This run uses the IHP SG13G2 PDK with a modified .lib file. The gates' delay, capacitance and power values were changed, so the results differ from those of the original IHP SG13G2. The other PDK files (.lef, .gds, wire RC) are unchanged.

### config.mk
export PLATFORM = ihp-sg13g2
export DESIGN_NAME = hamming_stream_encoder
export DESIGN_NICKNAME = d
export VERILOG_FILES = /design/src/rtl/hamming_pkg.sv /design/src/rtl/hamming_skid_buf.sv /design/src/rtl/hamming_stream_encoder.sv
export SDC_FILE = /design/constraint.sdc
export NUM_CORES = 1
export LEC_CHECK = 0
export ABC_AREA = 1
export BUFFER_PORTS_ARGS = -buffer_cell sg13g2_buf_2
export CAP_MARGIN = 20
export CORE_MARGIN = 22
export CORE_UTILIZATION = 40
export CTS_CLUSTER_SIZE = 7
export DETAILED_ROUTE_END_ITERATION = 6
export GPL_TIMING_DRIVEN = 0
export LIB_FILES = /design/modified/sg13g2_stdcell_typ_1p20V_25C.lib
export SETUP_SLACK_MARGIN = 0.02
export SYNTH_ARGS = -nofsm -noshare
export SYNTH_HDL_FRONTEND = slang
export SYNTH_SLANG_ARGS = --single-unit
### constraint.sdc
create_clock -name clk -period 2.35 [get_ports clk]
set_input_delay 0.47 -clock clk [delete_from_list [all_inputs] [get_ports clk]]
set_output_delay 0.47 -clock clk [all_outputs]
set_load 0.01 [all_outputs]
### src/rtl/hamming_pkg.sv
// Shared Hamming helpers for the stream encoder and the future decoder.
// Build option: define HAMMING_SECDED_EN to append an overall even-parity bit (SEC-DED).
package hamming_pkg;

  localparam int MAX_DATA_W = 57;
  localparam int MAX_CW_W   = 64;

`ifdef HAMMING_SECDED_EN
  localparam int SECDED_BITS = 1;
`else
  localparam int SECDED_BITS = 0;
`endif

  typedef enum logic [1:0] {
    SKID_EMPTY,
    SKID_ONE,
    SKID_TWO
  } skid_state_e;

  // Smallest p with 2**p >= data_w + p + 1.
  function automatic int par_w(input int data_w);
    int p;
    p = 0;
    for (int i = 1; i < 8; i++) begin
      if (p == 0 && (1 << i) >= data_w + i + 1) begin
        p = i;
      end
    end
    return p;
  endfunction

  function automatic bit is_pow2(input int pos);
    return (pos != 0) && ((pos & (pos - 1)) == 0);
  endfunction

  // Codeword position i (1-based) lives in bit i-1; bits above the codeword stay zero.
  function automatic logic [MAX_CW_W-1:0] hamming_encode(
    input logic [MAX_DATA_W-1:0] data,
    input int                    data_w,
    input bit                    secded
  );
    logic [MAX_CW_W-1:0] cw;
    logic [5:0]          di;
    logic                par;
    int                  n;
    cw = '0;
    di = '0;
    n  = data_w + par_w(data_w);
    for (int pos = 1; pos < MAX_CW_W; pos++) begin
      if (pos <= n && !is_pow2(pos)) begin
        cw[6'(pos - 1)] = data[di];
        di = di + 6'd1;
      end
    end
    for (int k = 0; k < 6; k++) begin
      par = 1'b0;
      for (int pos = 1; pos < MAX_CW_W; pos++) begin
        if (pos <= n && !is_pow2(pos) && (pos & (1 << k)) != 0) begin
          par = par ^ cw[6'(pos - 1)];
        end
      end
      if ((1 << k) <= n) begin
        cw[6'((1 << k) - 1)] = par;
      end
    end
    if (secded && n < MAX_CW_W) begin
      cw[6'(n)] = ^cw;
    end
    return cw;
  endfunction

endpackage

### src/rtl/hamming_skid_buf.sv
// Two-entry valid/ready skid buffer: output register plus one skid register.
// in_ready and out_valid are both registered so neither side sees a combinational path.
module hamming_skid_buf
  import hamming_pkg::*;
#(
  parameter int WIDTH = 8
) (
  input  logic             clk,
  input  logic             rst_n,
  input  logic             in_valid,
  output logic             in_ready,
  input  logic [WIDTH-1:0] in_data,
  output logic             out_valid,
  input  logic             out_ready,
  output logic [WIDTH-1:0] out_data
);

  skid_state_e      state_q, state_d;
  logic [WIDTH-1:0] or_q, or_d;
  logic [WIDTH-1:0] sr_q, sr_d;
  logic             out_valid_q, out_valid_d;
  logic             in_ready_q, in_ready_d;
  logic             accept;
  logic             pop;

  always_comb begin
    accept      = in_valid & in_ready_q;
    pop         = out_valid_q & out_ready;
    state_d     = state_q;
    or_d        = or_q;
    sr_d        = sr_q;
    unique case (state_q)
      SKID_EMPTY: begin
        if (accept) begin
          or_d    = in_data;
          state_d = SKID_ONE;
        end
      end
      SKID_ONE: begin
        if (accept && pop) begin
          or_d = in_data;
        end else if (accept) begin
          sr_d    = in_data;
          state_d = SKID_TWO;
        end else if (pop) begin
          state_d = SKID_EMPTY;
        end
      end
      SKID_TWO: begin
        // The skid word always drains first so ordering is preserved.
        if (pop) begin
          or_d = sr_q;
          if (accept) begin
            sr_d = in_data;
          end else begin
            state_d = SKID_ONE;
          end
        end
      end
      default: state_d = SKID_EMPTY;
    endcase
    out_valid_d = (state_d != SKID_EMPTY);
    in_ready_d  = (state_d != SKID_TWO);
  end

  always_ff @(posedge clk) begin
    if (!rst_n) begin
      state_q     <= SKID_EMPTY;
      or_q        <= '0;
      sr_q        <= '0;
      out_valid_q <= 1'b0;
      in_ready_q  <= 1'b1;
    end else begin
      state_q     <= state_d;
      or_q        <= or_d;
      sr_q        <= sr_d;
      out_valid_q <= out_valid_d;
      in_ready_q  <= in_ready_d;
    end
  end

  assign in_ready  = in_ready_q;
  assign out_valid = out_valid_q;
  assign out_data  = or_q;

endmodule

### src/rtl/hamming_stream_encoder.sv
// Streaming Hamming encoder: combinational encode feeding a 2-entry skid buffer, plus a pop counter.
// Build option: HAMMING_SECDED_EN (via hamming_pkg) widens out_cw by one overall-parity bit.
module hamming_stream_encoder
  import hamming_pkg::*;
#(
  parameter  int DATA_W = 4,
  parameter  int CNT_W  = 16,
  localparam int PAR_W  = par_w(DATA_W),
  localparam int CW_W   = DATA_W + PAR_W + SECDED_BITS
) (
  input  logic              clk,
  input  logic              rst_n,
  input  logic              in_valid,
  output logic              in_ready,
  input  logic [DATA_W-1:0] in_data,
  output logic              out_valid,
  input  logic              out_ready,
  output logic [CW_W-1:0]   out_cw,
  input  logic              cnt_clr,
  output logic [CNT_W-1:0]  word_cnt
);

  logic [CW_W-1:0]  cw_enc;
  logic [CNT_W-1:0] word_cnt_q, word_cnt_d;
  logic             pop;

  always_comb begin
    cw_enc = CW_W'(hamming_encode(MAX_DATA_W'(in_data), DATA_W, SECDED_BITS != 0));
  end

  hamming_skid_buf #(
    .WIDTH(CW_W)
  ) u_skid (
    .clk      (clk),
    .rst_n    (rst_n),
    .in_valid (in_valid),
    .in_ready (in_ready),
    .in_data  (cw_enc),
    .out_valid(out_valid),
    .out_ready(out_ready),
    .out_data (out_cw)
  );

  // Clear wins over a simultaneous pop.
  always_comb begin
    pop        = out_valid & out_ready;
    word_cnt_d = word_cnt_q;
    if (cnt_clr) begin
      word_cnt_d = '0;
    end else if (pop) begin
      word_cnt_d = word_cnt_q + CNT_W'(1);
    end
  end

  always_ff @(posedge clk) begin
    if (!rst_n) begin
      word_cnt_q <= '0;
    end else begin
      word_cnt_q <= word_cnt_d;
    end
  end

  assign word_cnt = word_cnt_q;

endmodule

### ihp-sg13g2_excerpts/config.mk
# Excerpt of ihp-sg13g2/config.mk
# A value set with ?= is a default, which the design's own settings replace.
export DONT_USE_CELLS += \
sg13g2_lgcp_1 \
sg13g2_sighold \
sg13g2_slgcp_1 \
sg13g2_dfrbp_2
export IO_PLACER_V ?= Metal2
export IO_PLACER_H ?= Metal3
export MIN_ROUTING_LAYER    ?= Metal2
export MAX_ROUTING_LAYER    ?= Metal5
### ihp-sg13g2_excerpts/tech.lef
# Excerpt of ihp-sg13g2/lef/sg13g2_tech.lef
LAYER Metal2
  TYPE ROUTING ;
  DIRECTION VERTICAL ;
  PITCH 0.48 ;
  WIDTH 0.20 ;
END Metal2
LAYER Metal3
  TYPE ROUTING ;
  DIRECTION HORIZONTAL ;
  PITCH 0.42 ;
  WIDTH 0.20 ;
END Metal3
LAYER Metal4
  TYPE ROUTING ;
  DIRECTION VERTICAL ;
  PITCH 0.48 ;
  WIDTH 0.20 ;
END Metal4
LAYER Metal5
  TYPE ROUTING ;
  DIRECTION HORIZONTAL ;
  PITCH 0.42 ;
  WIDTH 0.20 ;
END Metal5
# Excerpt of ihp-sg13g2/lef/sg13g2_stdcell.lef
SITE CoreSite
  CLASS CORE ;
  SIZE 0.48 BY 3.78 ;
END CoreSite
### ihp-sg13g2_excerpts/setRC.tcl
# Excerpt of ihp-sg13g2/setRC.tcl
# Resistance in kohm and capacitance in pF, per um of wire. Final timing uses extracted values instead.
set_layer_rc -layer Metal2 -resistance 2.53519E-03 -capacitance 1.69121E-04
set_layer_rc -layer Metal3 -resistance 1.54329E-03 -capacitance 1.82832E-04
set_layer_rc -layer Metal4 -resistance 6.31424E-04 -capacitance 1.66454E-04
set_layer_rc -layer Metal5 -resistance 6.84051E-04 -capacitance 8.57431E-05
set_wire_rc -signal -resistance 2.07259E-03 -capacitance 1.73072E-04
set_wire_rc -clock -resistance 2.48603E-03 -capacitance 1.44812E-04
### ihp-sg13g2_excerpts/modified/cells.lib
/* modified .lib (not the original values) */
/* An excerpt, not the whole library; the values are the modified ones that the flow read. Cells:
   for some kinds of gate, the type with the most instances after synthesis (run 1). Some cells of
   the worst setup path after synthesis (run 1) are included. Delay tables are given for some arcs
   of that path, cut to the rows and columns near its slews and loads. Further tables are examples,
   with their first few index points only. Other cells, attributes and tables are omitted. */
/* /design/modified/sg13g2_stdcell_typ_1p20V_25C.lib (modified) */
library (sg13g2_stdcell_typ_1p20V_25C) {
  delay_model : table_lookup;
  capacitive_load_unit (1,pf);
  leakage_power_unit : "1pW";
  time_unit : "1ns";
  voltage_unit : "1V";
  nom_voltage : 1.2;
  power_lut_template (POWER_7x7ds1) {
    variable_1 : input_transition_time;
    variable_2 : total_output_net_capacitance;
  }
  lu_table_template (TIMING_DELAY_7x7ds1) {
    variable_1 : input_net_transition;
    variable_2 : total_output_net_capacitance;
  }
  power_lut_template (passive_POWER_7x1ds1) {
    variable_1 : input_transition_time;
  }
  cell (sg13g2_a21oi_1) {
    area : 9.072;
    cell_leakage_power : 109.898;
    pin (Y) {
      direction : "output";
      function : "!((A1*A2)+B1)";
      max_capacitance : 0.3;
      timing () {
        related_pin : "A1";
        timing_sense : negative_unate;
        timing_type : combinational;
        cell_rise (TIMING_DELAY_7x7ds1) {
          index_1 ("0.0186, 0.0966, 0.174");
          index_2 ("0.001, 0.0234, 0.039");
          values ( \
            "0.0394046, 0.150111, 0.225738", \
            "0.0610242, 0.177376, 0.25336", \
            "0.0728587, 0.2003, 0.27725" \
          );
        }
      }
      internal_power () {
        related_pin : "B1";
        rise_power (POWER_7x7ds1) {
          index_1 ("0.0186, 0.0966");
          index_2 ("0.001, 0.0234, 0.039");
          values ( \
            "0.00273393, 0.0032794, 0.00322908", \
            "0.00266146, 0.00297601, 0.00303457" \
          );
        }
      }
    }
    pin (A1) {
      direction : "input";
      capacitance : 0.00319476;
      rise_capacitance : 0.00316508;
      fall_capacitance : 0.00322444;
    }
    pin (A2) {
      direction : "input";
      capacitance : 0.00323246;
      rise_capacitance : 0.00328157;
      fall_capacitance : 0.00318335;
    }
    pin (B1) {
      direction : "input";
      capacitance : 0.00305099;
      rise_capacitance : 0.00312573;
      fall_capacitance : 0.00297626;
    }
  }
  cell (sg13g2_and3_1) {
    area : 12.7008;
    cell_leakage_power : 155.462;
    pin (X) {
      direction : "output";
      function : "(A*B*C)";
      max_capacitance : 0.3;
      timing () {
        related_pin : "A";
        timing_sense : positive_unate;
        timing_type : combinational;
        cell_rise (TIMING_DELAY_7x7ds1) {
          index_1 ("0.0186, 0.0966, 0.174");
          index_2 ("0.001, 0.0234, 0.039");
          values ( \
            "0.0827084, 0.152267, 0.192713", \
            "0.111964, 0.181993, 0.222703", \
            "0.133261, 0.204702, 0.245433" \
          );
        }
      }
    }
    pin (A) {
      direction : "input";
      capacitance : 0.00223143;
      rise_capacitance : 0.00222517;
      fall_capacitance : 0.00223769;
    }
    pin (B) {
      direction : "input";
      capacitance : 0.00221268;
      rise_capacitance : 0.00224975;
      fall_capacitance : 0.00217562;
    }
    pin (C) {
      direction : "input";
      capacitance : 0.00221978;
      rise_capacitance : 0.00226742;
      fall_capacitance : 0.00217215;
    }
  }
  cell (sg13g2_buf_1) {
    area : 7.2576;
    cell_leakage_power : 138.999;
    pin (X) {
      direction : "output";
      function : "A";
      max_capacitance : 0.3;
      timing () {
        related_pin : "A";
        timing_sense : positive_unate;
        timing_type : combinational;
        cell_rise (TIMING_DELAY_7x7ds1) {
          index_1 ("0.0186, 0.0966, 0.174");
          index_2 ("0.001, 0.0234");
          values ( \
            "0.0487069, 0.113009", \
            "0.0813148, 0.146243", \
            "0.101712, 0.167363" \
          );
        }
      }
    }
    pin (A) {
      direction : "input";
      capacitance : 0.00230866;
      rise_capacitance : 0.00233858;
      fall_capacitance : 0.00227873;
    }
  }
  cell (sg13g2_dfrbpq_1) {
    area : 48.9888;
    cell_leakage_power : 362.466;
    pin (Q) {
      direction : "output";
      function : "IQ";
      max_capacitance : 0.3;
      timing () {
        related_pin : "CLK";
        timing_sense : non_unate;
        timing_type : rising_edge;
        cell_rise (TIMING_DELAY_7x7ds1) {
          index_1 ("0.0186, 0.0966, 0.174");
          index_2 ("0.001, 0.0234");
          values ( \
            "0.109418, 0.155089", \
            "0.135718, 0.181791", \
            "0.153686, 0.199675" \
          );
        }
      }
    }
    pin (CLK) {
      direction : "input";
      capacitance : 0.00224344;
      rise_capacitance : 0.00240517;
      fall_capacitance : 0.00205475;
      internal_power () {
        rise_power (passive_POWER_7x1ds1) {
          index_1 ("0.0186, 0.0966");
          values ( \
            "0.0198842, 0.0191889" \
          );
        }
      }
    }
    pin (D) {
      direction : "input";
      capacitance : 0.00114989;
      rise_capacitance : 0.00114172;
      fall_capacitance : 0.00115807;
    }
    pin (RESET_B) {
      direction : "input";
      capacitance : 0.00412019;
      rise_capacitance : 0.00412824;
      fall_capacitance : 0.00411349;
    }
    ff (IQ,IQN) {
      clear : "RESET_B'";
      clocked_on : "CLK";
      next_state : "D";
    }
  }
  cell (sg13g2_inv_1) {
    area : 5.4432;
    cell_leakage_power : 59.223;
    pin (Y) {
      direction : "output";
      function : "!(A)";
      max_capacitance : 0.3;
      internal_power () {
        related_pin : "A";
        rise_power (POWER_7x7ds1) {
          index_1 ("0.0186, 0.0966");
          index_2 ("0.001, 0.0234, 0.039");
          values ( \
            "0.00280898, 0.00361218, 0.00360114", \
            "0.00280815, 0.00316507, 0.00330689" \
          );
        }
      }
    }
    pin (A) {
      direction : "input";
      capacitance : 0.00252336;
      rise_capacitance : 0.0025689;
      fall_capacitance : 0.00247782;
    }
  }
  cell (sg13g2_inv_2) {
    area : 7.2576;
    pin (Y) {
      direction : "output";
      function : "!(A)";
      max_capacitance : 0.6;
      timing () {
        related_pin : "A";
        timing_sense : negative_unate;
        timing_type : combinational;
        cell_rise (TIMING_DELAY_7x7ds1) {
          index_1 ("0.0186, 0.0966, 0.174");
          index_2 ("0.001, 0.0468");
          values ( \
            "0.0184183, 0.0868312", \
            "0.0346734, 0.130517", \
            "0.0425663, 0.164908" \
          );
        }
      }
    }
    pin (A) {
      direction : "input";
      capacitance : 0.00499389;
      rise_capacitance : 0.00508323;
      fall_capacitance : 0.00490455;
    }
  }
  cell (sg13g2_nand2_1) {
    area : 7.2576;
    cell_leakage_power : 51.9972;
    pin (Y) {
      direction : "output";
      function : "!(A*B)";
      max_capacitance : 0.3;
    }
    pin (A) {
      direction : "input";
      capacitance : 0.00216445;
      rise_capacitance : 0.00219573;
      fall_capacitance : 0.00213317;
    }
    pin (B) {
      direction : "input";
      capacitance : 0.00223359;
      rise_capacitance : 0.00232202;
      fall_capacitance : 0.00214515;
    }
  }
  cell (sg13g2_nand2_2) {
    area : 10.8864;
    pin (Y) {
      direction : "output";
      function : "!(A*B)";
      max_capacitance : 0.6;
      timing () {
        related_pin : "B";
        timing_sense : negative_unate;
        timing_type : combinational;
        cell_fall (TIMING_DELAY_7x7ds1) {
          index_1 ("0.0186, 0.0966");
          index_2 ("0.001, 0.0468");
          values ( \
            "0.0264964, 0.105216", \
            "0.0453108, 0.134421" \
          );
        }
      }
    }
    pin (A) {
      direction : "input";
      capacitance : 0.00419372;
      rise_capacitance : 0.00426317;
      fall_capacitance : 0.00412427;
    }
    pin (B) {
      direction : "input";
      capacitance : 0.00428485;
      rise_capacitance : 0.00446423;
      fall_capacitance : 0.00410546;
    }
  }
  cell (sg13g2_nand4_1) {
    area : 10.8864;
    pin (Y) {
      direction : "output";
      function : "!(A*B*C*D)";
      max_capacitance : 0.3;
      timing () {
        related_pin : "A";
        timing_sense : negative_unate;
        timing_type : combinational;
        cell_fall (TIMING_DELAY_7x7ds1) {
          index_1 ("0.0186, 0.0966");
          index_2 ("0.001, 0.0234");
          values ( \
            "0.0451423, 0.186606", \
            "0.0657942, 0.212906" \
          );
        }
      }
      timing () {
        related_pin : "D";
        timing_sense : negative_unate;
        timing_type : combinational;
        cell_fall (TIMING_DELAY_7x7ds1) {
          index_1 ("0.0186, 0.0966");
          index_2 ("0.001, 0.0234, 0.039");
          values ( \
            "0.0655355, 0.206103, 0.302917", \
            "0.0859473, 0.229088, 0.326187" \
          );
        }
      }
    }
    pin (A) {
      direction : "input";
      capacitance : 0.00215327;
      rise_capacitance : 0.00217685;
      fall_capacitance : 0.00212969;
    }
    pin (B) {
      direction : "input";
      capacitance : 0.00225775;
      rise_capacitance : 0.00233023;
      fall_capacitance : 0.00218527;
    }
    pin (C) {
      direction : "input";
      capacitance : 0.0022718;
      rise_capacitance : 0.00235381;
      fall_capacitance : 0.00218979;
    }
    pin (D) {
      direction : "input";
      capacitance : 0.00224951;
      rise_capacitance : 0.00234095;
      fall_capacitance : 0.00215806;
    }
  }
  cell (sg13g2_nor2_1) {
    area : 7.2576;
    cell_leakage_power : 62.1926;
    pin (Y) {
      direction : "output";
      function : "!(A+B)";
      max_capacitance : 0.3;
    }
    pin (A) {
      direction : "input";
      capacitance : 0.00282783;
      rise_capacitance : 0.00280133;
      fall_capacitance : 0.00285434;
    }
    pin (B) {
      direction : "input";
      capacitance : 0.00271473;
      rise_capacitance : 0.00278328;
      fall_capacitance : 0.00264617;
    }
  }
  cell (sg13g2_nor2b_2) {
    area : 12.7008;
    pin (Y) {
      direction : "output";
      function : "!(A+!B_N)";
      max_capacitance : 0.6;
      timing () {
        related_pin : "A";
        timing_sense : negative_unate;
        timing_type : combinational;
        cell_rise (TIMING_DELAY_7x7ds1) {
          index_1 ("0.0186, 0.0966, 0.174");
          index_2 ("0.001, 0.0468, 0.078");
          values ( \
            "0.0279569, 0.151895, 0.233954", \
            "0.0466878, 0.184041, 0.266227", \
            "0.0561499, 0.214598, 0.297956" \
          );
        }
      }
      timing () {
        related_pin : "B_N";
        timing_sense : positive_unate;
        timing_type : combinational;
        cell_rise (TIMING_DELAY_7x7ds1) {
          index_1 ("0.0186, 0.0966");
          index_2 ("0.001, 0.0468");
          values ( \
            "0.0714871, 0.194724", \
            "0.106091, 0.229436" \
          );
        }
      }
    }
    pin (A) {
      direction : "input";
      capacitance : 0.00527463;
      rise_capacitance : 0.00542002;
      fall_capacitance : 0.00512926;
    }
    pin (B_N) {
      direction : "input";
      capacitance : 0.00249284;
      rise_capacitance : 0.00253427;
      fall_capacitance : 0.00245141;
    }
  }
  cell (sg13g2_o21ai_1) {
    area : 9.072;
    cell_leakage_power : 86.1152;
    pin (Y) {
      direction : "output";
      function : "!((A1+A2)*B1)";
      max_capacitance : 0.3;
      timing () {
        related_pin : "A1";
        timing_sense : negative_unate;
        timing_type : combinational;
        cell_rise (TIMING_DELAY_7x7ds1) {
          index_1 ("0.0186, 0.0966, 0.174");
          index_2 ("0.001, 0.0234, 0.039");
          values ( \
            "0.0842203, 0.28177, 0.41704", \
            "0.120139, 0.3226, 0.458227", \
            "0.143494, 0.357544, 0.493667" \
          );
        }
      }
    }
    pin (A1) {
      direction : "input";
      capacitance : 0.00289953;
      rise_capacitance : 0.00297919;
      fall_capacitance : 0.00281987;
    }
    pin (A2) {
      direction : "input";
      capacitance : 0.00287292;
      rise_capacitance : 0.00303368;
      fall_capacitance : 0.00271215;
    }
    pin (B1) {
      direction : "input";
      capacitance : 0.00276028;
      rise_capacitance : 0.00283767;
      fall_capacitance : 0.00268289;
    }
  }
  cell (sg13g2_or2_1) {
    area : 9.072;
    cell_leakage_power : 101.108;
    pin (X) {
      direction : "output";
      function : "(A+B)";
      max_capacitance : 0.3;
      timing () {
        related_pin : "A";
        timing_sense : positive_unate;
        timing_type : combinational;
        cell_rise (TIMING_DELAY_7x7ds1) {
          index_1 ("0.0186, 0.0966, 0.174");
          index_2 ("0.001, 0.0234, 0.039");
          values ( \
            "0.0467844, 0.101543, 0.137592", \
            "0.0776302, 0.132823, 0.168917", \
            "0.0975225, 0.153437, 0.189496" \
          );
        }
      }
    }
    pin (A) {
      direction : "input";
      capacitance : 0.002765;
      rise_capacitance : 0.00275442;
      fall_capacitance : 0.00277557;
    }
    pin (B) {
      direction : "input";
      capacitance : 0.00257277;
      rise_capacitance : 0.00263084;
      fall_capacitance : 0.0025147;
    }
  }
  cell (sg13g2_tiehi) {
    area : 7.2576;
    cell_leakage_power : 37.743;
    pin (L_HI) {
      direction : "output";
      function : "1";
    }
  }
  cell (sg13g2_xnor2_1) {
    area : 14.5152;
    cell_leakage_power : 200.61;
    pin (Y) {
      direction : "output";
      function : "!(A^B)";
      max_capacitance : 0.3;
      timing () {
        related_pin : "A";
        timing_sense : non_unate;
        timing_type : combinational;
        cell_rise (TIMING_DELAY_7x7ds1) {
          index_1 ("0.0186, 0.0966");
          index_2 ("0.001, 0.0234, 0.039");
          values ( \
            "0.0495005, 0.169638, 0.251476", \
            "0.0745634, 0.198911, 0.28108" \
          );
        }
      }
    }
    pin (A) {
      direction : "input";
      capacitance : 0.00545314;
      rise_capacitance : 0.00548533;
      fall_capacitance : 0.00542094;
    }
    pin (B) {
      direction : "input";
      capacitance : 0.00493566;
      rise_capacitance : 0.00495632;
      fall_capacitance : 0.004915;
    }
  }
}
(results with the modified .lib)
* Word-level counts from Yosys, hierarchy flattened
Cells that the tools add are included.
** Word-level totals
- Output and inout port bits :: 25
- Flip-flop bits (word level) :: 34
- Logic and storage cells :: 46
** Operators by class
- Eq/ne operators :: 7
- Bitwise logic cells :: 9
- Reductions and logical operators :: 8
- Mux-type cells :: 15
- Add/sub/neg operators :: 1
** Operators with widths (count)
- 7-bit 2-to-1 mux :: 6
- 7-bit case mux with 3 select lines :: 1
- 16-bit by 1-bit adder with 16-bit output (second input constant) :: 1
- 7-bit case mux with 2 select lines :: 1
- 2-bit 2-to-1 mux :: 6
- 2-bit by 1-bit inequality test with 1-bit output (second input constant) :: 3
- 2-bit case mux with 3 select lines :: 1
- 1-bit bitwise XOR :: 6
- 2-bit inequality test (second input constant) :: 2
- 4-bit AND reduction :: 1
- 2-bit nonzero test :: 2
- 3-bit AND reduction :: 1
- 3-bit nonzero test :: 1
- 1-bit bitwise AND :: 2
- 2-bit by 1-bit equality test with 1-bit output (second input constant) :: 1
- 2-bit equality test (second input constant) :: 1
- 2-bit logical NOT :: 1
- 2-bit OR reduction :: 1
- 1-bit logical AND :: 1
- 1-bit NOT :: 1

* Longest topological paths before layout
Gate-level depths: netlist (run 1).
- Depth after elaboration :: 6
- Mapped depth :: 9
- Mapped depth without buffers :: 9

* Cells and area by module
A second synthesis (run 1) with hierarchy kept.
** Second synthesis, totals
- Cell total of the unflattened synthesis :: 222
- Area total of the unflattened synthesis :: 3314.9 sq um
** By module, submodules not included
- hamming_skid_buf :: times used 1, area an instance 1807.1 sq um, cells an instance 125
- hamming_stream_encoder :: times used 1, area an instance 1507.8 sq um, cells an instance 97

* Worst setup path after synthesis (run 1)
No wires, ideal clock.
- Kind :: in2reg
- Start point :: input port out_ready
- End point :: register word_cnt_q[15], in the netlist word_cnt[15]
- Setup time :: 82 ps
- Data required time :: 2268 ps
- Slack :: 1070 ps
- Cell stages on the path :: 9
- Arrival :: 1197 ps
- Cells stage by stage :: nand2_2 -> inv_2 -> nand4_1 -> nor2b_2 -> nand4_1 -> nor2_2 -> nand4_1 -> nand2b_2 -> nor2b_2
** Between the ends
- Word-level cells in the longest chain between the ends :: 1
** Ends and longest elaborated chain
- from (decl) :: RTL line hamming_stream_encoder.sv:17 : input logic out_ready,
- 1-bit bitwise AND :: RTL line hamming_stream_encoder.sv:46 : pop = out_valid & out_ready;
- to (signal assigned) :: RTL line hamming_stream_encoder.sv:59 : word_cnt_q <= word_cnt_d;
- to (decl) :: RTL line hamming_stream_encoder.sv:24 : logic [CNT_W-1:0] word_cnt_q, word_cnt_d;
No other way between the ends.
A chain may end at the register's enable or synchronous reset.

* Final worst setup path (run 1)
- Start point :: input port out_ready
- End point :: register u_skid.sr_q[5]
** Between the ends
- Word-level cells in the longest chain between the ends :: 4
- Elaborated cells between the ends (all ways) :: 5
- Those cells by class :: eq/ne: 2; bitwise: 1; reduce/logical: 2
** Ends and longest elaborated chain
- 1-bit bitwise AND (*) :: RTL line hamming_skid_buf.sv:28 : pop = out_valid_q & out_ready;
- 1-bit logical AND :: RTL line hamming_skid_buf.sv:40 : if (accept && pop) begin
- 2-bit inequality test (no line)
- 3-bit AND reduction (no line) (*)
- to (signal assigned) :: RTL line hamming_skid_buf.sv:76 : sr_q <= sr_d;
- to (decl) :: RTL line hamming_skid_buf.sv:20 : logic [WIDTH-1:0] sr_q, sr_d;
Every way passes the cells marked *; elsewhere a longest branch is shown, timed or not.

* Cells and area after synthesis (run 1), for the excerpt's cell types
** Cells by type
- dfrbpq_1 :: count 34, area 1665.6 sq um
- inv_1 :: count 28, area 152.4 sq um
- a21oi_1 :: count 20, area 181.4 sq um
- nor2_1 :: count 19, area 137.9 sq um
- nand2_1 :: count 16, area 116.1 sq um
- o21ai_1 :: count 13, area 117.9 sq um
- xnor2_1 :: count 5, area 72.6 sq um
- nand4_1 :: count 4, area 43.5 sq um
- nor2b_2 :: count 3, area 38.1 sq um
- buf_1 :: count 3, area 21.8 sq um
- and3_1 :: count 2, area 25.4 sq um
- nand2_2 :: count 2, area 21.8 sq um
- or2_1 :: count 2, area 18.1 sq um
- inv_2 :: count 2, area 14.5 sq um
- tiehi :: count 1, area 7.3 sq um
- other types (10) :: count 32, area 330.2 sq um
- all cells :: count 186, area 2964.7 sq um

* Slew, load and delay along the worst setup path after synthesis (run 1)
No wires, ideal clock.
** Start of the path
- Kind :: in2reg
- Input arrival :: 0.4700 ns
** Arc by arc
- nand2_2 :: arc B->Y, edge in and out rise->fall, slew at the input 0.0000 ns, fanout 6, load 0.0180 pF, cell delay 0.0503 ns, arrival at the output 0.5203 ns
- inv_2 :: arc A->Y, edge in and out fall->rise, slew at the input 0.0543 ns, fanout 4, load 0.0122 pF, cell delay 0.0456 ns, arrival at the output 0.5659 ns
- nand4_1 :: arc D->Y, edge in and out rise->fall, slew at the input 0.0394 ns, fanout 3, load 0.0095 pF, cell delay 0.1245 ns, arrival at the output 0.6904 ns
- nor2b_2 :: arc A->Y, edge in and out fall->rise, slew at the input 0.1117 ns, fanout 4, load 0.0100 pF, cell delay 0.0762 ns, arrival at the output 0.7666 ns
- nand4_1 :: arc A->Y, edge in and out rise->fall, slew at the input 0.0673 ns, fanout 4, load 0.0155 pF, cell delay 0.1519 ns, arrival at the output 0.9185 ns
- nor2_2 :: arc B->Y, edge in and out fall->rise, slew at the input 0.1616 ns, fanout 3, load 0.0078 pF, cell delay 0.0815 ns, arrival at the output 1.0000 ns
- nand4_1 :: arc A->Y, edge in and out rise->fall, slew at the input 0.0672 ns, fanout 2, load 0.0063 pF, cell delay 0.0921 ns, arrival at the output 1.0921 ns
- nand2b_2 :: arc B->Y, edge in and out fall->rise, slew at the input 0.0881 ns, fanout 1, load 0.0025 pF, cell delay 0.0313 ns, arrival at the output 1.1234 ns
- nor2b_2 :: arc B_N->Y, edge in and out rise->rise, slew at the input 0.0235 ns, fanout 1, load 0.0011 pF, cell delay 0.0740 ns, arrival at the output 1.1974 ns
** End of the path
- Arrival :: 1.1974 ns
- Data required time :: 2.2675 ns
- Slack :: 1.0701 ns

(results with the modified .lib)
==> results of run 1 <==
[final cells by class]
class | instances | area (um^2)
inverter | 30 | 167
sequential | 34 | 1670
tie | 34 | 247
fill | 429 | 3440
buffer | 4 | 30.8
clock buffer | 15 | 174
multi-input combinational | 117 | 1090
timing repair buffer | 37 | 328
[layer usage]
layer	vias up	GRT usage (%)
Metal1	765	-
Metal2	553	11.8
Metal3	9	7.20
Metal4	0	0
Metal5	-	0
[final timing paths]
kind / to / slack [ns] / depth (start not counted)
setup / recovery: u_skid.sr_q[5] / 0.94 / 9
hold / removal: word_cnt[13] / 0.22 / 2
setup reg to reg: u_skid.sr_q[5] / 1.10 / 8
hold reg to reg: word_cnt[13] / 0.22 / 2
[sequential cells by signal (all words and copies together), names as in the netlist]
name	count
u_skid.in_ready	1
u_skid.out_data	7
u_skid.out_valid	1
u_skid.sr_q	7
u_skid.state_q	2
word_cnt	16
[synth_stat cells]
cell type        count
sg13g2_a21oi_1      20
sg13g2_a221oi_1      4
sg13g2_a22oi_1       1
sg13g2_and3_1        2
sg13g2_buf_1         3
sg13g2_buf_2         1
sg13g2_dfrbpq_1     34
sg13g2_inv_1        28
sg13g2_inv_2         2
sg13g2_nand2_1      16
sg13g2_nand2_2       2
sg13g2_nand2b_1      6
sg13g2_nand2b_2      1
sg13g2_nand3_1       2
sg13g2_nand4_1       4
sg13g2_nor2_1       19
sg13g2_nor2_2        2
sg13g2_nor2b_1       3
sg13g2_nor2b_2       3
sg13g2_nor3_1       11
sg13g2_nor3_2        1
sg13g2_o21ai_1      13
sg13g2_or2_1         2
sg13g2_tiehi         1
sg13g2_xnor2_1       5
[power by group]
part	switching, uW	internal (uW)	total [uW]
registers	11.0	1480	1490
clock network	128	291	419
logic	62.3	63.1	125
[stage by stage]
step,worst slack [ns],power [uW]
6_report,0.942,2040
5_1_grt,0.857,2090
4_1_cts,0.961,2050
3_5_place_dp,0.729,1630
3_3_place_gp,0.822,1630
2_1_floorplan,1.07,1580
[cells by family (layout without fill, tap and decap cells)]
logic type             Yosys count  after routing  synth area share (%)
AO/OA/AOI/OAI                   38             38                  12.4
flip-flops                      34             34                  56.2
buffers and inverters           34             86                  6.67
XOR/XNOR                         5              5                  2.45
AND/OR/NAND/NOR                 74             74                  22.0
other                            1             34                 0.245
[critical path, cell delays in order]
cell and delay (ns):
sg13g2_buf_2 0.05, sg13g2_nand2_2 0.07, sg13g2_inv_2 0.06, sg13g2_nand2_2 0.08, sg13g2_o21ai_1 0.30, sg13g2_buf_2 0.17
sg13g2_buf_1 0.16, sg13g2_o21ai_1 0.11, sg13g2_a21oi_1 0.06
==> metrics.txt, run 1 <==
# TYPE chip_impl_metric gauge
chip_impl_metric{name="antenna-diode-count",unit=""} 0
chip_impl_metric{name="final-setup-viol-count",unit=""} 0
chip_impl_metric{name="die-width",unit="um"} 130
chip_impl_metric{name="cts_post_setup_buffers_inserted",unit=""} 0
chip_impl_metric{name="arrival",unit="ns"} 1.54
chip_impl_metric{name="netlist_area",unit="um^2"} 2960
chip_impl_metric{name="drv_cap",unit=""} 0
chip_impl_metric{name="finalWeightedCongestion",unit=""} 0.492
chip_impl_info{name="run_status",value="completed"} 1
chip_impl_metric{name="place_hpwl",unit="mm"} 4.10
chip_impl_metric{name="detail_route.wirelength",unit="mm"} 5.23
chip_impl_metric{name="post_layout_nonfiller_instances",unit=""} 271
chip_impl_metric{name="routed-via-count",unit=""} 1327
chip_impl_info{name="worst_setup_path_start_kind",value="primary input"} 1
chip_impl_metric{name="unique_cell_type_count_in_the_yosys_netlist",unit=""} 25
chip_impl_metric{name="pins_over_their_fanout_limit",unit=""} 0
chip_impl_metric{name="slew_viol_final",unit=""} 0
chip_impl_info{name="synth_top_cells_by_area",value="sg13g2_dfrbpq_1, sg13g2_a21oi_1, sg13g2_inv_1"} 1
chip_impl_metric{name="fin_worst_hold_slack",unit="ns"} 0.219
chip_impl_metric{name="clock_tree.buffer_depth",unit=""} 2
chip_impl_metric{name="grt_pass1_wl",unit="mm"} 8.48
chip_impl_metric{name="pre_repair_dr_iteration_count",unit=""} 4
chip_impl_info{name="reg2reg_start",value="u_skid.state_q[1]"} 1
chip_impl_info{name="unrepaired_setup_endpoints_after_global_routing",value="no"} 1
chip_impl_metric{name="slew_headroom",unit="%"} 87.2
chip_impl_metric{name="drt-metal2-wl",unit="mm"} 2.81
chip_impl_metric{name="seq_area_frac_synth",unit="%"} 56.2
chip_impl_metric{name="placed_area",unit="um^2"} 3530
chip_impl_metric{name="rows",unit=""} 22
chip_impl_metric{name="synth_warnings",unit=""} 1
chip_impl_metric{name="viasPerCell",unit=""} 4.90
chip_impl_metric{name="postSynthAreaPerCell",unit="um^2"} 15.9
chip_impl_info{name="cts_root_buf",value="sg13g2_buf_4"} 1
chip_impl_metric{name="placeableCoreArea",unit="um^2"} 7150
chip_impl_metric{name="grt_overflow",unit=""} 0
chip_impl_metric{name="maximum_vdd_ir_drop",unit="uV"} 3130
chip_impl_metric{name="tapCellCount",unit=""} 0
chip_impl_info{name="timing.hold.worst.start",value="word_cnt[13]"} 1
chip_impl_metric{name="flow.area_growth_from_synthesis",unit="%"} 25.0
chip_impl_metric{name="grt_max_degree",unit=""} 9
chip_impl_metric{name="port_buffers",unit=""} 33
chip_impl_metric{name="postLayoutCoreUtil",unit="%"} 51.9
chip_impl_info{name="cts_tree",value="built"} 1
chip_impl_metric{name="hold_viol",unit=""} 0
chip_impl_metric{name="routedWlPerCell",unit="um"} 19.3
chip_impl_metric{name="synth_top_area_share",unit="%"} 56.2
chip_impl_metric{name="synthCells",unit=""} 186
chip_impl_info{name="mostFrequentLayoutCells",value="sg13g2_buf_2, sg13g2_dfrbpq_1, sg13g2_tiehi, sg13g2_inv_1, sg13g2_a21oi_1"} 1
chip_impl_metric{name="h-tree-depth",unit=""} 3
chip_impl_metric{name="grt_antenna_before_repair",unit=""} 0
chip_impl_metric{name="die_y",unit="um"} 130
chip_impl_metric{name="power.leakage",unit="uW"} 0.157
chip_impl_info{name="critPathLaunch",value="out_ready"} 1
chip_impl_info{name="synth_area_leader_cell",value="sg13g2_dfrbpq_1"} 1
chip_impl_info{name="timing_worst_setup_path_type",value="primary input to flip-flop"} 1
chip_impl_metric{name="critical_path_peak_fanout",unit=""} 8
chip_impl_metric{name="fmax",unit="MHz"} 710
chip_impl_metric{name="nNetsFinal",unit=""} 276
chip_impl_metric{name="metal3RoutedLength",unit="mm"} 2.37
chip_impl_metric{name="ctsResizeCount",unit=""} 0
chip_impl_metric{name="drc",unit=""} 0
chip_impl_metric{name="share_of_post_route_cells_with_drive_strength_above_1",unit="%"} 19.9
chip_impl_metric{name="route.antenna.remaining_nets",unit=""} 0
chip_impl_info{name="route.top_layer_used",value="Metal4"} 1
chip_impl_metric{name="pwr_density_cell",unit="nW/um^2"} 550
chip_impl_metric{name="detail_route.iter0.violations",unit=""} 51
chip_impl_metric{name="design.portCount",unit=""} 34
chip_impl_metric{name="worstMarginPinSlew",unit="ns"} 0.320
chip_impl_metric{name="fin_crit_sh",unit="%"} 59.9
chip_impl_metric{name="design.die.area",unit="um^2"} 16900
chip_impl_metric{name="min_period",unit="ns"} 1.41
chip_impl_metric{name="initial_core_util",unit="%"} 41.5
chip_impl_metric{name="cts_sinks",unit=""} 34
chip_impl_metric{name="worst_clock_skew",unit="ns"} 0.00423
chip_impl_metric{name="layout.cell_area.non_filler",unit="um^2"} 3710
chip_impl_metric{name="clk_transition_reported_paths",unit="ns"} 0.04
chip_impl_metric{name="placedCellCount",unit=""} 256
chip_impl_metric{name="postSynthRegisterBits",unit=""} 34
chip_impl_metric{name="clk-insertion-delay-late",unit="ns"} 0.22
chip_impl_metric{name="num_cts_buffers",unit=""} 9
chip_impl_info{name="holdCritPathClass",value="flip-flop to flip-flop"} 1
chip_impl_metric{name="worst-endpoint-required",unit="ns"} 2.48
chip_impl_metric{name="grt_pass1_vias",unit=""} 1425
chip_impl_metric{name="post_cts_hold_buffer_count",unit=""} 0
chip_impl_metric{name="wl_metal4",unit="um"} 57
chip_impl_info{name="endpoint_kind",value="flip-flop"} 1
chip_impl_metric{name="setup_tns",unit="ns"} 0
chip_impl_metric{name="grt_usage",unit="%"} 4.60
No activity file was read; power rests on OpenSTA's default activity.
==> run 2: changes to the inputs <==
Settings changed: ABC_AREA 1 to 0.
Clock period 2.35 ns to 1.18 ns, I/O delays scaled along.
(results with the modified .lib)
==> metrics.txt, run 2 <==
# TYPE chip_impl_metric gauge
chip_impl_metric{name="synth_warnings",unit=""} 1
chip_impl_metric{name="postSynthAreaPerCell",unit="um^2"} 17.1
chip_impl_metric{name="ctsResizeCount",unit=""} 0
chip_impl_metric{name="fmax",unit="MHz"} 987
chip_impl_metric{name="netlist_area",unit="um^2"} 3240
chip_impl_info{name="synth_top_cells_by_area",value="sg13g2_dfrbpq_1, sg13g2_nor3_1, sg13g2_a21oi_1"} 1
chip_impl_info{name="cts_root_buf",value="sg13g2_buf_4"} 1
chip_impl_metric{name="rows",unit=""} 23
chip_impl_metric{name="setup_tns",unit="ns"} 0
chip_impl_metric{name="arrival",unit="ns"} 1.15
chip_impl_metric{name="place_hpwl",unit="mm"} 4.73
chip_impl_metric{name="grt_usage",unit="%"} 5.09
chip_impl_info{name="run_status",value="completed"} 1
chip_impl_info{name="path_cells",value="nor2b_2 -> buf_1 -> a22oi_1 -> o21ai_1 -> a21oi_1"} 1
chip_impl_metric{name="pre_repair_dr_iteration_count",unit=""} 4
chip_impl_info{name="mostFrequentLayoutCells",value="sg13g2_buf_2, sg13g2_dfrbpq_1, sg13g2_tiehi, sg13g2_buf_1, sg13g2_nor3_1"} 1
chip_impl_metric{name="power.leakage",unit="uW"} 0.175
chip_impl_metric{name="min_period",unit="ns"} 1.01
chip_impl_metric{name="grt_max_degree",unit=""} 9
chip_impl_metric{name="seq_area_frac_synth",unit="%"} 51.5
chip_impl_metric{name="grt_antenna_before_repair",unit=""} 0
chip_impl_info{name="cts_tree",value="built"} 1
chip_impl_metric{name="cts_sinks",unit=""} 34
chip_impl_metric{name="postSynthRegisterBits",unit=""} 34
chip_impl_info{name="timing.hold.worst_endpoint",value="u_skid.sr_q[4]"} 1
chip_impl_metric{name="maximum_vdd_ir_drop",unit="uV"} 6690
chip_impl_metric{name="flow.area_growth_from_synthesis",unit="%"} 23.6
chip_impl_metric{name="die_y",unit="um"} 134
chip_impl_metric{name="routedWlPerCell",unit="um"} 22.6
chip_impl_metric{name="pins_over_their_fanout_limit",unit=""} 0
chip_impl_metric{name="fin_ws",unit="ns"} 0.167
chip_impl_metric{name="grt_pass1_vias",unit=""} 1643
chip_impl_metric{name="largest_register_ffs",unit=""} 16
chip_impl_metric{name="synthCells",unit=""} 189
chip_impl_metric{name="hold_viol",unit=""} 0
chip_impl_metric{name="initial_core_util",unit="%"} 41.5
chip_impl_metric{name="worst-endpoint-required",unit="ns"} 1.31
chip_impl_metric{name="synth_top_area_share",unit="%"} 51.5
chip_impl_metric{name="grt_overflow",unit=""} 0
chip_impl_metric{name="worst_clock_skew",unit="ns"} 0.00513
chip_impl_info{name="synth_area_leader_cell",value="sg13g2_dfrbpq_1"} 1
chip_impl_metric{name="unique_cell_type_count_in_the_yosys_netlist",unit=""} 32
chip_impl_metric{name="h-tree-depth",unit=""} 3
chip_impl_metric{name="share_of_post_route_cells_with_drive_strength_above_1",unit="%"} 18.4
chip_impl_info{name="capturing_point_of_the_worst_reg2reg_path",value="u_skid.sr_q[5]"} 1
chip_impl_metric{name="detail_route.wirelength",unit="mm"} 6.25
chip_impl_metric{name="critical_path_peak_fanout",unit=""} 8
chip_impl_metric{name="worstMarginPinSlew",unit="ns"} 0.279
chip_impl_metric{name="pre_cts_ws",unit="ns"} 0.153
chip_impl_info{name="timing.hold.worst.start",value="in_data[1]"} 1
chip_impl_info{name="cp_slowest_cell",value="sg13g2_a22oi_1"} 1
chip_impl_metric{name="nNetsFinal",unit=""} 282
chip_impl_metric{name="antenna-diode-count",unit=""} 0
chip_impl_info{name="post_synth_most_frequent_cells",value="sg13g2_dfrbpq_1, sg13g2_nor3_1, sg13g2_a21oi_1"} 1
chip_impl_metric{name="drc",unit=""} 0
chip_impl_metric{name="pwr_density_cell",unit="nW/um^2"} 1040
chip_impl_metric{name="design.portCount",unit=""} 34
chip_impl_metric{name="layout.cell_area.non_filler",unit="um^2"} 4000
chip_impl_info{name="cell_with_the_most_instances_after_synthesis",value="sg13g2_dfrbpq_1"} 1
chip_impl_metric{name="route.antenna.remaining_nets",unit=""} 0
chip_impl_metric{name="tapCellCount",unit=""} 0
chip_impl_metric{name="slew_viol_final",unit=""} 0
chip_impl_metric{name="critical_path.max_stage_delay",unit="ns"} 0.21
chip_impl_metric{name="rrSetupSlack",unit="ns"} 0.17
chip_impl_metric{name="clk_transition_reported_paths",unit="ns"} 0.04
chip_impl_metric{name="slew_headroom",unit="%"} 88.9
chip_impl_metric{name="port_buffers",unit=""} 33
chip_impl_metric{name="placeableCoreArea",unit="um^2"} 7800
chip_impl_metric{name="fin_crit_sh",unit="%"} 85.9
chip_impl_info{name="synth_flop_cell",value="sg13g2_dfrbpq_1"} 1
chip_impl_metric{name="cts_post_setup_buffers_inserted",unit=""} 0
chip_impl_metric{name="detail_route.iter0.violations",unit=""} 67
chip_impl_info{name="reg2reg_start",value="u_skid.state_q[1]"} 1
chip_impl_metric{name="viasPerCell",unit=""} 5.67
chip_impl_info{name="endpoint_kind",value="flip-flop"} 1
chip_impl_metric{name="num_cts_buffers",unit=""} 9
chip_impl_metric{name="die-width",unit="um"} 134
chip_impl_metric{name="drv_cap",unit=""} 0
chip_impl_metric{name="hold_path_depth",unit=""} 3
chip_impl_metric{name="final-setup-viol-count",unit=""} 0
chip_impl_metric{name="post_cts_hold_buffer_count",unit=""} 0
chip_impl_metric{name="routed-via-count",unit=""} 1570
chip_impl_metric{name="clk-insertion-delay-late",unit="ns"} 0.22
chip_impl_metric{name="placed_area",unit="um^2"} 3830
chip_impl_metric{name="finalWeightedCongestion",unit=""} 0.493
chip_impl_info{name="holdCritPathClass",value="primary input to flip-flop"} 1
chip_impl_info{name="worst_setup_path_start_kind",value="flip-flop"} 1
chip_impl_metric{name="grt_pass1_wl",unit="mm"} 9.93
chip_impl_metric{name="design.die.area",unit="um^2"} 17900
chip_impl_info{name="layout_commonest_cell",value="sg13g2_buf_2"} 1
chip_impl_metric{name="r2r.worst_path.cells",unit=""} 5
chip_impl_info{name="unrepaired_setup_endpoints_after_global_routing",value="no"} 1
chip_impl_metric{name="clock_tree.buffer_depth",unit=""} 2
chip_impl_info{name="timing_worst_setup_path_type",value="flip-flop to flip-flop"} 1
[run 2: where the power goes]
part	internal, uW	switching, uW
sequential	2950	31.1
clock	580	258
combinational	173	150
total	3710	439
[run 2: area by class of cell]
cell class | count | area, um^2
fillers | 475 | 3800
inverters | 4 | 21.8
clock buffers | 15 | 174
tie cells | 34 | 247
flip-flops and latches | 34 | 1670
plain buffers | 11 | 111
multi-input cells | 139 | 1430
repair buffers | 40 | 350
[run 2: kinds of logic (layout without fill, tap and decap cells)]
kind of cell | count (synthesis) | in the layout | synth area share [%]
mux | 1 | 1 | 0.617
compound gates | 40 | 40 | 12.6
xor+xnor | 15 | 15 | 6.73
other cells | 1 | 34 | 0.224
buf+inv | 15 | 70 | 4.09
flops | 34 | 34 | 51.5
simple gates | 83 | 83 | 24.3
[run 2: per-stage QoR]
stage          power, uW  instances  util [%]  hold WS (ns)
5_1_grt             4250        277      51.3         0.170
3_3_place_gp        3330        255      48.4         0.232
4_1_cts             4170        277      51.3         0.175
3_5_place_dp        3340        262      49.0         0.235
2_1_floorplan       3210        222         -         0.221
6_report            4150        277      51.3         0.181
[run 2: layer usage]
metal | routed length (um) | vias to the layer above | share of wire, % | GRT usage, %
Metal1 | - | 845 | - | -
Metal2 | 3400 | 695 | 54 | 13.2
Metal3 | 2690 | 30 | 43 | 7.84
Metal4 | 164 | 0 | 2.6 | 0
Metal5 | 0 | - | 0 | 0
[run 2: how the worst max path moves through the flow]
| stage | from | endpoint | slack (ns) | cells after the start |
|---|---|---|---|---|
| floorplan | out_ready | word_cnt[8] | 0.32 | 6 |
| global placement | out_ready | u_skid.sr_q[4] | 0.16 | 6 |
| detailed placement | out_ready | word_cnt[11] | 0.15 | 6 |
| CTS | u_skid.state_q[1] | u_skid.sr_q[1] | 0.19 | 5 |
| global route | u_skid.state_q[1] | u_skid.sr_q[1] | 0.08 | 5 |
| finish | u_skid.state_q[1] | u_skid.sr_q[5] | 0.17 | 5 |
[run 2: worst max-delay path, delay by kind of cell (launching register included)]
kind | cells | cell delay, ns
compound gates | 3 | 0.46
flops | 1 | 0.18
buf+inv | 1 | 0.16
simple gates | 1 | 0.12
==> run 3: changes to the inputs <==
Settings changed: CAP_MARGIN 20 to 5, CORE_ASPECT_RATIO set to 0.75.
(results with the modified .lib)
==> metrics.txt, run 3 (synthesis gave the netlist of run 2 again) <==
# TYPE chip_impl_metric gauge
chip_impl_metric{name="worst_clock_skew",unit="ns"} 0.00440
chip_impl_info{name="layout_commonest_cell",value="sg13g2_buf_2"} 1
chip_impl_metric{name="hold_viol",unit=""} 0
chip_impl_metric{name="arrival",unit="ns"} 1.16
chip_impl_metric{name="die-width",unit="um"} 148
chip_impl_info{name="endpoint_kind",value="flip-flop"} 1
chip_impl_metric{name="routedWlPerCell",unit="um"} 22.4
chip_impl_metric{name="placed_area",unit="um^2"} 3830
chip_impl_metric{name="clock_tree.buffer_depth",unit=""} 2
chip_impl_info{name="capturing_point_of_the_worst_reg2reg_path",value="u_skid.sr_q[0]"} 1
chip_impl_metric{name="drt-metal2-wl",unit="mm"} 3.09
chip_impl_metric{name="design.portCount",unit=""} 34
chip_impl_metric{name="tapCellCount",unit=""} 0
chip_impl_metric{name="nNetsFinal",unit=""} 282
chip_impl_info{name="timing_worst_setup_path_type",value="flip-flop to flip-flop"} 1
chip_impl_info{name="path_cells",value="nor2b_2 -> buf_1 -> a22oi_1 -> o21ai_1 -> a21oi_1"} 1
chip_impl_info{name="timing.hold.worst.start",value="in_data[1]"} 1
chip_impl_metric{name="path_buf_inv",unit=""} 1
chip_impl_info{name="cts_root_buf",value="sg13g2_buf_4"} 1
chip_impl_metric{name="grt_usage",unit="%"} 5.06
chip_impl_metric{name="largest_register_ffs",unit=""} 16
chip_impl_metric{name="metal3RoutedLength",unit="mm"} 2.98
chip_impl_metric{name="routed-via-count",unit=""} 1534
chip_impl_metric{name="drc",unit=""} 0
chip_impl_metric{name="antenna-diode-count",unit=""} 0
chip_impl_metric{name="wl_metal4",unit="um"} 134
chip_impl_metric{name="worstMarginPinSlew",unit="ns"} 0.264
chip_impl_metric{name="pwr_density_cell",unit="nW/um^2"} 1040
chip_impl_metric{name="placeableCoreArea",unit="um^2"} 7840
chip_impl_metric{name="rows",unit=""} 20
chip_impl_metric{name="route.antenna.remaining_nets",unit=""} 0
chip_impl_metric{name="drv_cap",unit=""} 0
chip_impl_metric{name="share_of_post_route_cells_with_drive_strength_above_1",unit="%"} 18.4
chip_impl_metric{name="setup_tns",unit="ns"} 0
chip_impl_metric{name="r2r.worst_path.cells",unit=""} 5
chip_impl_metric{name="post_cts_hold_buffer_count",unit=""} 0
chip_impl_metric{name="hold_path_depth",unit=""} 3
chip_impl_metric{name="final-setup-viol-count",unit=""} 0
chip_impl_metric{name="detail_route.wirelength",unit="mm"} 6.21
chip_impl_metric{name="fmax",unit="MHz"} 974
chip_impl_metric{name="critical_path.max_stage_delay",unit="ns"} 0.21
chip_impl_metric{name="flow.area_growth_from_synthesis",unit="%"} 23.6
chip_impl_metric{name="grt_antenna_before_repair",unit=""} 0
chip_impl_metric{name="grt_overflow",unit=""} 0
chip_impl_metric{name="clk_transition_reported_paths",unit="ns"} 0.04
chip_impl_metric{name="h-tree-depth",unit=""} 3
chip_impl_metric{name="pins_over_their_fanout_limit",unit=""} 0
chip_impl_info{name="path_delay_family",value="compound AO/OA/AOI/OAI gates"} 1
chip_impl_metric{name="initial_core_util",unit="%"} 41.3
chip_impl_metric{name="grt_pass1_wl",unit="mm"} 9.66
chip_impl_info{name="unrepaired_setup_endpoints_after_global_routing",value="no"} 1
chip_impl_metric{name="fin_crit_sh",unit="%"} 87.0
chip_impl_metric{name="place_hpwl",unit="mm"} 4.71
chip_impl_metric{name="critical_path_peak_fanout",unit=""} 8
chip_impl_metric{name="port_buffers",unit=""} 33
chip_impl_info{name="worst_setup_path_start_kind",value="flip-flop"} 1
chip_impl_metric{name="ctsResizeCount",unit=""} 0
chip_impl_info{name="timing.hold.worst_endpoint",value="u_skid.sr_q[4]"} 1
chip_impl_metric{name="min_period",unit="ns"} 1.03
chip_impl_info{name="route.top_layer_used",value="Metal4"} 1
chip_impl_metric{name="pre_repair_dr_iteration_count",unit=""} 4
chip_impl_info{name="run_status",value="completed"} 1
chip_impl_metric{name="layout.cell_area.non_filler",unit="um^2"} 4000
chip_impl_info{name="holdCritPathClass",value="primary input to flip-flop"} 1
chip_impl_metric{name="viasPerCell",unit=""} 5.54
chip_impl_info{name="cts_tree",value="built"} 1
chip_impl_info{name="cp_slowest_cell",value="sg13g2_a22oi_1"} 1
chip_impl_metric{name="cts_sinks",unit=""} 34
chip_impl_metric{name="rrSetupSlack",unit="ns"} 0.15
chip_impl_metric{name="maximum_vdd_ir_drop",unit="uV"} 6780
chip_impl_metric{name="grt_max_degree",unit=""} 9
chip_impl_metric{name="clk-insertion-delay-late",unit="ns"} 0.22
chip_impl_metric{name="detail_route.iter0.violations",unit=""} 60
chip_impl_metric{name="finalWeightedCongestion",unit=""} 0.481
chip_impl_metric{name="cts_post_setup_buffers_inserted",unit=""} 0
chip_impl_metric{name="design.die.area",unit="um^2"} 18000
chip_impl_info{name="mostFrequentLayoutCells",value="sg13g2_buf_2, sg13g2_dfrbpq_1, sg13g2_tiehi, sg13g2_buf_1, sg13g2_nor3_1"} 1
chip_impl_info{name="reg2reg_start",value="u_skid.state_q[1]"} 1
chip_impl_metric{name="grt_pass1_vias",unit=""} 1574
chip_impl_metric{name="die_y",unit="um"} 122
chip_impl_metric{name="slew_viol_final",unit=""} 0
chip_impl_metric{name="power.leakage",unit="uW"} 0.176
chip_impl_metric{name="num_cts_buffers",unit=""} 9
chip_impl_metric{name="slew_headroom",unit="%"} 89.5
chip_impl_metric{name="worst-endpoint-required",unit="ns"} 1.31
run 3: layout make-up:
type,count,area [um^2]
tie cells,34,247
multi-input cells,139,1430
fillers,475,3840
plain buffers,11,111
inverters,4,21.8
clock buffers,15,174
repair buffers,40,350
flip-flops and latches,34,1670
run 3: stage by stage:
step | std cells | power (uW) | utilization [%] | setup slack, ns | hold WS (ns)
4_1_cts | 277 | 4180 | 51.0 | 0.162 | 0.162
5_1_grt | 277 | 4260 | 51.0 | 0.0518 | 0.156
3_3_place_gp | 255 | 3330 | 48.2 | 0.180 | 0.234
3_5_place_dp | 262 | 3340 | 48.8 | 0.132 | 0.235
6_report | 277 | 4160 | 51.0 | 0.153 | 0.177
2_1_floorplan | 222 | 3210 | - | 0.319 | 0.221
run 3: worst min-delay path, delay by kind of cell:
family,cells,cell delay (ns)
buffers and inverters,1,0.07
and+or+nand+nor,1,0.03
AOI/OAI and AO/OA,1,0.04
run 3: worst max path at each step:
stage,start,to,slack [ns],cells past startpoint
after floorplan,out_ready,word_cnt[8],0.32,6
after global placement,out_ready,u_skid.sr_q[1],0.18,6
after detailed placement,in_valid,u_skid.out_valid,0.13,7
after CTS,u_skid.state_q[1],u_skid.sr_q[0],0.16,5
after global routing,u_skid.state_q[1],u_skid.sr_q[0],0.05,5
final,u_skid.state_q[1],u_skid.sr_q[0],0.15,5
run 3: metal layers:
metal   GRT usage [%]  vias to the layer above
Metal1              -                      842
Metal2           12.3                      658
Metal3           8.43                       34
Metal4              0                        0
Metal5              0                        -
run 3: power by group:
| group | internal (uW) | switching [uW] |
|---|---|---|
| registers | 2950 | 32.0 |
| clock network | 580 | 267 |
| logic | 173 | 150 |
| total | 3710 | 449 |
